[config.mk]
export PLATFORM = ihp-sg13g2
export DESIGN_NAME = vvc_bin_encoder
export DESIGN_NICKNAME = d
export VERILOG_FILES = /design/src/rtl/vvc_cabac_pkg.sv /design/src/rtl/vvc_bin_encoder_lps_calc.sv /design/src/rtl/vvc_bin_encoder.sv
export SDC_FILE = /design/constraint.sdc
export NUM_CORES = 1
export LEC_CHECK = 0
export BUFFER_PORTS_ARGS = -buffer_cell sg13g2_buf_2
export CELL_PAD_IN_SITES_DETAIL_PLACEMENT = 0
export CELL_PAD_IN_SITES_GLOBAL_PLACEMENT = 2
export CORE_MARGIN = 20
export CORE_UTILIZATION = 44
export CTS_BUF_LIST = sg13g2_buf_4
export DETAILED_ROUTE_END_ITERATION = 7
export PLACE_DENSITY_LB_ADDON = 0.1
export SYNTH_ARGS = -nofsm -noshare
export SYNTH_HDL_FRONTEND = slang
export SYNTH_SLANG_ARGS = --single-unit
[constraint.sdc]
create_clock -name clk -period 5.3 [get_ports clk]
set_input_delay 0.53 -clock clk [delete_from_list [all_inputs] [get_ports clk]]
set_output_delay 0.53 -clock clk [all_outputs]
set_load 0.02 [all_outputs]
[src/rtl/vvc_cabac_pkg.sv]
// Shared CABAC definitions: arithmetic-coder register widths, reset range
// and the bin-encoder FSM state set.
package vvc_cabac_pkg;

  localparam int unsigned RANGE_W = 9;
  localparam int unsigned LOW_W   = 10;
  localparam int unsigned LPS_W   = 8;

  localparam logic [RANGE_W-1:0] RANGE_INIT = 9'd510;

  typedef enum logic [2:0] {
    IDLE,
    RENORM,
    EMIT,
    OUTST,
    FLUSH,
    TAIL
  } enc_state_e;

endpackage

[src/rtl/vvc_bin_encoder_lps_calc.sv]
// LPS sub-range from context state and current range; the same formula is
// used on the decoder side so both paths stay bit-exact.
module lps_calc
  import vvc_cabac_pkg::*;
(
  input  logic [7:0]         i_state,
  input  logic [RANGE_W-1:0] i_range,
  output logic [LPS_W-1:0]   o_lps
);

  logic [7:0] w_q;
  logic [9:0] w_prod;
  logic [8:0] w_sum;

  always_comb begin
    w_q    = i_state[7] ? ~i_state : i_state;
    w_prod = 10'(w_q[7:2]) * 10'(i_range[8:5]);
    w_sum  = w_prod[9:1] + 9'd4;
    o_lps  = w_sum[7:0];
  end

endmodule

[src/rtl/vvc_bin_encoder.sv]
// CABAC binary arithmetic encoder: one bin per transfer, bit-serial output
// with outstanding-bit resolution and slice-terminating flush.
module vvc_bin_encoder
  import vvc_cabac_pkg::*;
#(
  parameter int unsigned OUTST_W = 8
) (
  input  logic       clk,
  input  logic       rst,
  input  logic       in_valid,
  output logic       in_ready,
  input  logic       bin,
  input  logic [7:0] state,
  input  logic       flush,
  output logic       bit_out,
  output logic       bit_valid,
  input  logic       bit_ready,
  output logic       done
);

  localparam logic [OUTST_W-1:0] OUTST_MAX = '1;

  enc_state_e          r_state;
  logic [RANGE_W-1:0]  r_range;
  logic [LOW_W-1:0]    r_low;
  logic [OUTST_W-1:0]  r_outst;
  logic                r_first;
  logic                r_flushing;
  logic                r_fin;
  logic                r_pend;
  logic                r_bit_out;
  logic                r_bit_valid;
  logic                r_done;
  logic [1:0]          r_tail_idx;

  logic [LPS_W-1:0]    w_lps;
  logic                w_xfer;
  logic [RANGE_W-1:0]  w_mps_range;
  logic [LOW_W-1:0]    w_lps_low;
  logic [RANGE_W-1:0]  w_sh_range;
  logic [LOW_W-1:0]    w_low_adj;
  logic                w_mid;
  logic                w_put;
  logic                w_put_bit;
  logic                w_put_fin;
  logic [RANGE_W-1:0]  w_put_range;
  enc_state_e          w_put_next;

  lps_calc u_lps (
    .i_state (state),
    .i_range (r_range),
    .o_lps   (w_lps)
  );

  // Where to go once every pending bit has been handed downstream.
  function automatic enc_state_e after_emit(input logic [RANGE_W-1:0] rng,
                                            input logic flushing,
                                            input logic fin);
    if (!rng[RANGE_W-1]) return RENORM;
    else if (!flushing)  return IDLE;
    else if (!fin)       return FLUSH;
    else                 return TAIL;
  endfunction

  always_comb begin
    w_xfer      = in_valid && (r_state == IDLE);
    w_mps_range = r_range - RANGE_W'(w_lps);
    w_lps_low   = r_low + LOW_W'(r_range) - LOW_W'(w_lps);
    w_sh_range  = {r_range[RANGE_W-2:0], 1'b0};
    w_mid       = (r_low[LOW_W-1:LOW_W-2] == 2'b01);
    w_low_adj   = r_low;
    w_put       = 1'b0;
    w_put_bit   = 1'b0;
    w_put_fin   = r_fin;
    w_put_range = r_range;
    if (r_state == RENORM) begin
      w_put_range = w_sh_range;
      if (r_low[LOW_W-1]) begin
        w_put     = 1'b1;
        w_put_bit = 1'b1;
        w_low_adj = r_low - 10'd512;
      end else if (w_mid) begin
        w_low_adj = r_low - 10'd256;
      end else begin
        w_put     = 1'b1;
      end
    end else if (r_state == FLUSH) begin
      w_put     = 1'b1;
      w_put_bit = r_low[LOW_W-1];
      w_put_fin = 1'b1;
    end
    w_put_next = after_emit(w_put_range, r_flushing, w_put_fin);
  end

  always_ff @(posedge clk or posedge rst) begin
    if (rst) begin
      r_state     <= IDLE;
      r_range     <= RANGE_INIT;
      r_low       <= '0;
      r_outst     <= '0;
      r_first     <= 1'b1;
      r_flushing  <= 1'b0;
      r_fin       <= 1'b0;
      r_pend      <= 1'b0;
      r_bit_out   <= 1'b0;
      r_bit_valid <= 1'b0;
      r_done      <= 1'b0;
      r_tail_idx  <= '0;
    end else begin
      r_done <= 1'b0;
      case (r_state)
        IDLE: begin
          if (w_xfer) begin
            if (flush) begin
              r_range    <= 9'd2;
              r_low      <= r_low + LOW_W'(r_range - 9'd2);
              r_flushing <= 1'b1;
              r_fin      <= 1'b0;
              r_state    <= RENORM;
            end else if (bin == state[7]) begin
              r_range <= w_mps_range;
              if (!w_mps_range[RANGE_W-1]) r_state <= RENORM;
            end else begin
              r_low   <= w_lps_low;
              r_range <= RANGE_W'(w_lps);
              r_state <= RENORM;
            end
          end
        end
        RENORM: begin
          r_range <= w_sh_range;
          r_low   <= {w_low_adj[LOW_W-2:0], 1'b0};
          if (w_mid && (r_outst != OUTST_MAX)) r_outst <= r_outst + OUTST_W'(1);
          if (!w_put) r_state <= after_emit(w_sh_range, r_flushing, r_fin);
        end
        FLUSH: r_fin <= 1'b1;
        EMIT: begin
          if (bit_ready) begin
            if (r_outst != '0) begin
              r_state   <= OUTST;
              r_bit_out <= ~r_pend;
            end else begin
              r_bit_valid <= 1'b0;
              r_state     <= after_emit(r_range, r_flushing, r_fin);
            end
          end
        end
        OUTST: begin
          if (bit_ready) begin
            r_outst <= r_outst - OUTST_W'(1);
            if (r_outst == OUTST_W'(1)) begin
              r_bit_valid <= 1'b0;
              r_state     <= after_emit(r_range, r_flushing, r_fin);
            end
          end
        end
        TAIL: begin
          case (r_tail_idx)
            2'd0: begin
              r_bit_valid <= 1'b1;
              r_bit_out   <= r_low[LOW_W-2];
              r_tail_idx  <= 2'd1;
            end
            2'd1: begin
              if (bit_ready) begin
                r_bit_out  <= 1'b1;
                r_tail_idx <= 2'd2;
              end
            end
            2'd2: begin
              if (bit_ready) begin
                r_bit_valid <= 1'b0;
                r_done      <= 1'b1;
                r_range     <= RANGE_INIT;
                r_low       <= '0;
                r_outst     <= '0;
                r_first     <= 1'b1;
                r_flushing  <= 1'b0;
                r_fin       <= 1'b0;
                r_tail_idx  <= '0;
                r_state     <= IDLE;
              end
            end
            default: r_tail_idx <= '0;
          endcase
        end
        default: r_state <= IDLE;
      endcase
      // A put overrides the state chosen above; the suppressed first bit
      // still releases its outstanding bits.
      if (w_put) begin
        r_pend <= w_put_bit;
        if (r_first) begin
          r_first <= 1'b0;
          if (r_outst != '0) begin
            r_state     <= OUTST;
            r_bit_valid <= 1'b1;
            r_bit_out   <= ~w_put_bit;
          end else begin
            r_state <= w_put_next;
          end
        end else begin
          r_state     <= EMIT;
          r_bit_valid <= 1'b1;
          r_bit_out   <= w_put_bit;
        end
      end
    end
  end

  assign in_ready  = (r_state == IDLE);
  assign bit_out   = r_bit_out;
  assign bit_valid = r_bit_valid;
  assign done      = r_done;

endmodule

# Yosys cells after proc, flatten, opt, wreduce, memory -nomap -nowiden
# Cells that the tools add are included.
# Widths: inputs -> output; s select.
[word_totals]
regBits = 39
wordCells = 158
[classes]
addsub = 10
multipliers = 1
n_eq_ne = 28
reduce_logical = 16
muxes = 88
bitwise = 3
[ops]
columns = ["op", "n"]
rows = [
  ["$mux 9", 8],
  ["$mux 3", 18],
  ["$mux 10", 5],
  ["$mux 8", 5],
  ["$mux 1", 39],
  ["$pmux 10 s3", 1],
  ["$pmux 9 s3", 1],
  ["$pmux 8 s3", 1],
  ["$reduce_and 5->1", 4],
  ["$ne 3x3->1 const B", 6],
  ["$pmux 3 s6", 1],
  ["$ne 2x2->1 const B", 6],
  ["$add 10x10->10", 1],
  ["$add 10x9->10", 1],
  ["$sub 10x8->10", 1],
  ["$sub 9x2->10 const B", 1],
  ["$mul 6x4->9", 1],
  ["$reduce_bool 3->1", 3],
  ["$sub 9x1->9 const B", 1],
  ["$sub 9x8->9", 1],
  ["$sub 9x9->9 const B", 1],
  ["$add 8x1->8 const B", 1],
  ["$add 8x3->8 const B", 1],
  ["$eq 8x1->1 const B", 1],
  ["other kinds (25)", 37],
]

# Logic depth before layout (Yosys ltp)
# Gate-level depths: netlist (run 1).
[depth]
depth_word = 11
ltp_mapped = 22

# Modules after synthesis
# From an unflattened synthesis (run 1), not the netlist that was laid out.
[unflattened]
hier_cells = 865
hier_area_um2 = 10044.7
[modules_own_cells]
columns = ["mod", "n_inst", "cells_per_inst", "area_per_inst_um2"]
rows = [
  ["vvc_bin_encoder", 1, 679, 8089.2],
  ["lps_calc", 1, 186, 1955.5],
]

# Worst setup path after synthesis (run 1)
# OpenSTA, ideal clock, no wires.
[synth_timing]
path_kind = "input-to-reg"
startpoint = "in state[7]"
endpoint = "reg r_low[7]"
n_path_buf = 3
arrival_time_ns = 3.110
path_slack_ns = 2.069
path_stages = 18
setup_time_ns = 0.121
cell_sequence = "buf_4 > buf_2 > xnor2_1 > o21ai_1 > xor2_1 > xor2_1 > xnor2_1 > nand4_1 > nand4_1 > a221oi_1 > nand4_1 > buf_8 > a221oi_1 > or3_2 > nand3b_1 > or4_1 > nand4_1 > nand2_1"
[synth_via]
elab_chain_len = 9
elab_cells_between_ends = 12
classes_between = "add/sub (2); mul (1); eq/ne (2); mux (5); bitwise (1); reduce/logical (1)"
[synth_lines]
columns = ["element", "line", "rtl"]
rows = [
  ["start: declaration", "vvc_bin_encoder.sv:13", "input logic [7:0] state,"],
  ["$not 8->8", "vvc_bin_encoder_lps_calc.sv:16", "w_q = i_state[7] ? ~i_state : i_state;"],
  ["$mux 8", "vvc_bin_encoder_lps_calc.sv:16", ""],
  ["$mul 6x4->9", "vvc_bin_encoder_lps_calc.sv:17", "w_prod = 10'(w_q[7:2]) * 10'(i_range[8:5]);"],
  ["$add 8x3->8", "vvc_bin_encoder_lps_calc.sv:18", "w_sum = w_prod[9:1] + 9'd4;"],
  ["$sub 10x8->10", "vvc_bin_encoder.sv:68", "w_lps_low = r_low + LOW_W'(r_range) - LOW_W'(w_lps);"],
  ["$mux 10", "vvc_bin_encoder.sv:120", "end else if (bin == state[7]) begin"],
  ["$mux 10", "vvc_bin_encoder.sv:114", "if (flush) begin"],
  ["$mux 10", "vvc_bin_encoder.sv:113", "if (w_xfer) begin"],
  ["$pmux 10 s3", "vvc_bin_encoder.sv:111", "case (r_state)"],
  ["end signal: assignment", "vvc_bin_encoder.sv:116", "r_low <= r_low + LOW_W'(r_range - 9'd2);"],
  ["end signal: assignment", "vvc_bin_encoder.sv:124", "r_low <= w_lps_low;"],
  ["end signal: assignment", "vvc_bin_encoder.sv:132", "r_low <= {w_low_adj[LOW_W-2:0], 1'b0};"],
  ["end: declaration", "vvc_bin_encoder.sv:25", "logic [LOW_W-1:0] r_low;"],
]
# Several ways; a longest one is shown, not always the timed one. The select of a mux whose other input is x is not followed.
# A chain may end at the register's enable or synchronous reset.

# Worst setup path in the final report (run 1)
# Same ends and word-level chain as after synthesis.

==> impl_metrics.json, run 1 <==
{
  "status": "finished clean",
  "cp_max_fo": 8,
  "die_h_um": 195.1,
  "vias": 6090,
  "drv_fanout": 0,
  "antenna_found_initial": 0,
  "via_per_inst": 6.874,
  "finalClockSkew_ns": 0.008078,
  "worst_pin_slew_ns": 0.5363,
  "final_max_slew_viol_count": 0,
  "worstReg2RegEnd": "r_low[7]",
  "synth_cell_types": 39,
  "final_cells": 886,
  "area_delta_synth_final_pct": -2.246,
  "syn_area_um2": 10590,
  "most-common-layout-cells": "o21ai_1, nand2_1, nor2_1, a21oi_1, xnor2_1",
  "io_pins": 18,
  "fin_area_um2": 10350,
  "rsz0062_at_grt": "no",
  "setup_viol": 0,
  "first_iter_violations": 495,
  "portBuffers": 15,
  "die_area_um2": 38070,
  "rows": 40,
  "n_antenna_cell": 0,
  "hp-start": "bit_valid",
  "report.final.hold_viol_count": 0,
  "multi_input_area_um2": 7597,
  "timing.final.crit_period_ns": 4.159,
  "drtPass1Iterations": 5,
  "syn_avg_cell_area_um2": 11.89,
  "fillers": 1532,
  "finalCritPeriodShare_pct": 78.48,
  "start_util_pct": 45.30,
  "cts_setup_buffers": 0,
  "dpl.hpwl_mm": 19.11,
  "yosys_warnings": 1,
  "final_common_cell": "o21ai_1",
  "yosys.area.top_type_share_pct": 18.05,
  "grt.total_usage_pct": 8.196,
  "cts_tree": "built",
  "worstSetupPathType": "primary input to flip-flop",
  "ys_ff_latch": 39,
  "synth.largest_area_cell": "dfrbpq_1",
  "max_freq_ghz": 0.2404,
  "synth_area_leaders": "dfrbpq_1, xnor2_1, o21ai_1, a21oi_1, nand2_1",
  "worstPathCellList": "buf_2, buf_1, buf_1, buf_1, o21ai_1, a22oi_1, xor2_1, and4_1, nor2_1, a22oi_1, nor4_1, or4_1, a221oi_1, nand4_1, a221oi_1, or3_2, nand3b_1, or4_1, nand4_1, nand2_1",
  "synth_nets": 904,
  "root_buffer": "buf_4",
  "nets": 901,
  "drtAntennaViolNets": 0,
  "setup_tns_ns": 0,
  "nWellTaps": 0,
  "path_clk_slew_ns": 0.04,
  "grt_max_degree": 9,
  "clk_latency_ns": 0.23,
  "netlist_instances": 890,
  "cp_top_family": "simple AND/OR/NAND/NOR gates",
  "crit_path_top_delay_cell": "xor2_1",
  "drive_gt1_share_pct": 4.966,
  "post_drt_wl_per_cell_um": 26.46,
  "core_area_um2": 23370,
  "critPathLaunch": "state[7]",
  "slowest_delay_ns": 0.37,
  "path_depth": 20,
  "relSlewSlack_pct": 78.61,
  "seq_area_um2": 1911,
  "holdBufCountCts": 0,
  "dpl_cell_area_um2": 10210,
  "place.gp.congestion": 0.4994,
  "place.detailed.instances": 876,
  "die_w_um": 195.1,
  "required_ns": 5.42,
  "yosysSeqAreaShare_pct": 18.05,
  "drc_errors": 0,
  "cts_resized": 0,
  "h-tree-depth": 3,
  "critPathCapture": "r_low[7]",
  "worst_setup_path_start_kind": "primary input",
  "r2r_cells": 17,
  "first_global_vias": 6129,
  "rrSetupSlack_ns": 1.50,
  "clockBufferDepth": 2,
  "overflow": 0,
  "end_kind": "flip-flop",
  "cts_buffers": 9,
  "crit_buf_inv": 4,
  "critical_path.most_common_cell": "buf_1",
  "timing.critical_path.arrival_ns": 4.28,
  "cap_viol_max_count": 0,
  "regToRegStartpoint": "r_range[7]",
  "min_path_type": "flip-flop to flip-flop",
  "grt_pass1_wl_mm": 37.76,
  "clock-sinks": 39,
  "routed_wl_mm": 23.44
}
## worst min-delay path: cells and delay by family, from the launching register on
family          cells  cell delay, ns
flops               1            0.19
compound gates      1            0.05
simple gates        1            0.04
## area by class of cell
| type | count | share of cell area, % |
|---|---|---|
| clock buffers | 9 | 1.262 |
| inverters | 32 | 1.701 |
| flip-flops and latches | 39 | 18.46 |
| repair buffers | 69 | 5.103 |
| clock inverters | 1 | 0.05260 |
| multi-input cells | 736 | 73.42 |
## Yosys cell counts
cell       n
buf_16     1
or4_1      4
nand2_1   87
dfrbpq_1  39
nand2_2    4
nand3_1   26
a22oi_1   37
nor2b_2    1
a221oi_1  23
inv_1     31
nor3_2     1
or3_1      3
mux2_1    21
buf_2     11
nor2_1    76
and3_1     6
nor2_2     3
and2_1    17
nor4_1     9
buf_4      4
nor3_1    39
buf_1     54
or2_1      9
a21o_1    30
or3_2      2
nor2b_1   20
o21ai_1   92
a21oi_2    3
xor2_1    25
inv_2      1
nand3b_1   6
nand2b_1  28
xnor2_1   60
buf_8     13
a21oi_1   73
and4_1     5
nand4_1   21
nor4_2     3
and4_2     2
## how the worst min path moves through the flow
| stage | end | slack (ns) | cells past startpoint |
|---|---|---|---|
| 2_1_floorplan | r_outst[4] | 0.28 | 1 |
| 3_3_place_gp | bit_valid | 0.29 | 2 |
| 3_5_place_dp | bit_valid | 0.29 | 2 |
| 4_1_cts | bit_valid | 0.30 | 2 |
| 5_1_grt | bit_valid | 0.32 | 2 |
| 6_report | bit_valid | 0.31 | 2 |
## per-stage QoR
step,hold slack (ns),setup WS [ns],util (%)
floorplan,0.2818,2.069,-
global placement,0.2853,1.030,43.70
detailed placement,0.2917,0.8990,43.70
CTS,0.3047,1.139,44.28
global route,0.3194,0.8367,44.28
finish,0.3074,1.141,44.28
## logic make-up after synthesis
group	synth area share (%)
AND/OR/NAND/NOR	31.41
multiplexers	3.600
buffers and inverters	10.18
XOR/XNOR	11.66
AO/OA/AOI/OAI	25.10
flip-flops	18.05
## sequential cells by signal, indices dropped and copies added, names as in the netlist
name / count
r_range: 9
r_first: 1
r_fin: 1
r_low: 10
r_outst: 8
r_pend: 1
bit_valid: 1
bit_out: 1
r_flushing: 1
done: 1
r_tail_idx: 2
r_state: 3
## routing by layer
layer,wire length (um),GRT usage (%),up-vias
Metal1,-,-,3145
Metal2,11680,19.41,2801
Metal3,10910,13.79,140
Metal4,833,0.1971,4
Metal5,16,0,-
Power of run 1 is left out: the tool's default activity adds up to more than one toggle a clock period on the data nets, which glitch-free logic cannot reach.
==> run 2, diff against run 1 <==
--- a/config.mk
+++ b/config.mk
@@ -9,7 +9,7 @@
 export CELL_PAD_IN_SITES_DETAIL_PLACEMENT = 0
 export CELL_PAD_IN_SITES_GLOBAL_PLACEMENT = 2
 export CORE_MARGIN = 20
-export CORE_UTILIZATION = 44
+export CORE_UTILIZATION = 37
 export CTS_BUF_LIST = sg13g2_buf_4
 export DETAILED_ROUTE_END_ITERATION = 7
 export PLACE_DENSITY_LB_ADDON = 0.1
==> constraint.sdc (replaced) <==
create_clock -name clk -period 3.7 [get_ports clk]
set_input_delay 0.37 -clock clk [delete_from_list [all_inputs] [get_ports clk]]
set_output_delay 0.37 -clock clk [all_outputs]
set_load 0.02 [all_outputs]
==> run 2 against run 1 <==
Net effect: via count rose by 2.8%; critical path depth down 2; first-iteration DRC count is 38% lower; non-clock buffer count rose by 31; highest routed layer is now Metal4; die area is 15% higher; worst setup slack worse by 0.78 ns; global-route usage decreased by 0.53 points; clock skew is 0.0037 ns lower; flip-flop and latch count did not move.
==> impl_metrics.json, run 2 (synthesized netlist as in run 1, its figures left out) <==
{
  "clockBufferDepth": 2,
  "first_global_vias": 6271,
  "cp_max_fo": 8,
  "largest_register_ffs": 10,
  "end_kind": "flip-flop",
  "h-tree-depth": 3,
  "drc_errors": 0,
  "nWellTaps": 0,
  "cap_viol_max_count": 0,
  "die_area_um2": 43740,
  "required_ns": 3.82,
  "r2r_cells": 18,
  "rrSetupSlack_ns": 0.36,
  "status": "finished clean",
  "worstSetupPathType": "flip-flop to flip-flop",
  "final_common_cell": "o21ai_1",
  "post_drt_wl_per_cell_um": 27.73,
  "worst_pin_slew_ns": 0.3987,
  "drive_gt1_share_pct": 5.234,
  "place.gp.congestion": 0.4800,
  "rows": 44,
  "relSlewSlack_pct": 84.10,
  "drv_fanout": 0,
  "max_freq_ghz": 0.2995,
  "timing.final.crit_period_ns": 3.339,
  "critPathLaunch": "r_range[7]",
  "io_pins": 18,
  "cts_tree": "built",
  "crit_buf_inv": 3,
  "fillers": 1930,
  "worst_setup_path_start_kind": "flip-flop",
  "drtPass1Iterations": 4,
  "cts_buffers": 9,
  "routed_wl_mm": 25.43,
  "core_area_um2": 28100,
  "min_path_type": "flip-flop to flip-flop",
  "antenna_found_initial": 0,
  "drtAntennaViolNets": 0,
  "rsz0062_at_grt": "no",
  "finalCritPeriodShare_pct": 90.25,
  "setup_viol": 0,
  "nets": 932,
  "root_buffer": "buf_4",
  "finalClockSkew_ns": 0.004334,
  "grt_pass1_wl_mm": 40.02,
  "final_max_slew_viol_count": 0,
  "grt_max_degree": 9,
  "critical_path.most_common_cell": "buf_1",
  "regToRegStartpoint": "r_range[7]",
  "die_w_um": 209.1,
  "first_iter_violations": 309,
  "reg.largest.list": "r_low x10, r_range x9, r_outst x8",
  "critPathCapture": "r_low[9]",
  "n_antenna_cell": 0,
  "dpl.hpwl_mm": 20.60,
  "portBuffers": 15,
  "clock-sinks": 39,
  "worstPathCellList": "buf_1, nor2_2, a22oi_1, o21ai_1, xor2_1, buf_1, nand2_1, a21o_1, a221oi_1, a221oi_1, mux2_1, xor2_1, buf_1, nand2_1, a21oi_2, a21oi_1, nor4_2, nand3b_1",
  "area_delta_synth_final_pct": 0.2569,
  "clk_latency_ns": 0.24,
  "die_h_um": 209.1,
  "cp_top_family": "compound AO/OA/AOI/OAI gates",
  "vias": 6262,
  "regMostFlops": "r_low",
  "overflow": 0,
  "most-common-layout-cells": "o21ai_1, nand2_1, buf_1, nor2_1, a21oi_1",
  "report.final.hold_viol_count": 0,
  "grt.total_usage_pct": 7.669,
  "path_clk_slew_ns": 0.05,
  "worstReg2RegEnd": "r_low[9]",
  "crit_path_top_delay_cell": "a221oi_1",
  "path_depth": 18,
  "start_util_pct": 37.67,
  "timing.critical_path.arrival_ns": 3.46,
  "holdBufCountCts": 0,
  "setup_tns_ns": 0,
  "via_per_inst": 6.829,
  "slowest_delay_ns": 0.32
}
-- run 2: cell type report --
| cell class | count | area (um^2) | area share (%) |
|---|---|---|---|
| clock buffer | 9 | 130.6 | 1.231 |
| clock inverter | 1 | 5.443 | 0.05129 |
| inverter | 32 | 176.0 | 1.658 |
| multi-input combinational | 736 | 7602 | 71.64 |
| sequential | 39 | 1911 | 18.00 |
| timing repair buffer | 100 | 787.5 | 7.420 |
-- run 2: repair_timing --
action,CTS,global route
setup endpoints to repair,0,2
gates resized for setup,0,1
setup buffers,0,6
-- run 2: worst min-delay path by stage --
stage	start	to	slack [ns]	cells past startpoint
after CTS	bit_valid	bit_valid	0.31	2
after global routing	r_outst[4]	r_outst[4]	0.34	1
after global placement	bit_valid	bit_valid	0.29	2
final	bit_valid	bit_valid	0.30	2
after detailed placement	bit_valid	bit_valid	0.29	2
after floorplan	r_outst[4]	r_outst[4]	0.28	1
-- run 2: metal layers --
layer   wire (um)  track usage (%)  vias to the layer above
Metal2      12840            18.28                     2929
Metal5          0                0                        -
Metal3      12050            12.96                      129
Metal4        538                0                        0
Metal1          -                -                     3204
-- run 2: through the flow --
step / std cells / cell area [um^2] / util [%] / worst slack [ns] / hold slack [ns]
final: 917 / 10610 / 37.76 / 0.3606 / 0.3019
after global routing: 917 / 10610 / 37.76 / 0.05456 / 0.3392
after CTS: 911 / 10530 / 37.47 / 0.3142 / 0.3083
after detailed placement: 901 / 10390 / 36.98 / 0.08617 / 0.2944
after global placement: 901 / 10390 / 36.98 / 0.2086 / 0.2878
after floorplan: 890 / 10590 / - / 0.6291 / 0.2818
-- run 2: worst min-delay path: stages, from the launching register on --
cell	delay [ns]
dfrbpq_1	0.18
o21ai_1	0.04
nand2_1	0.04
Power of run 2 is left out for the same reason.
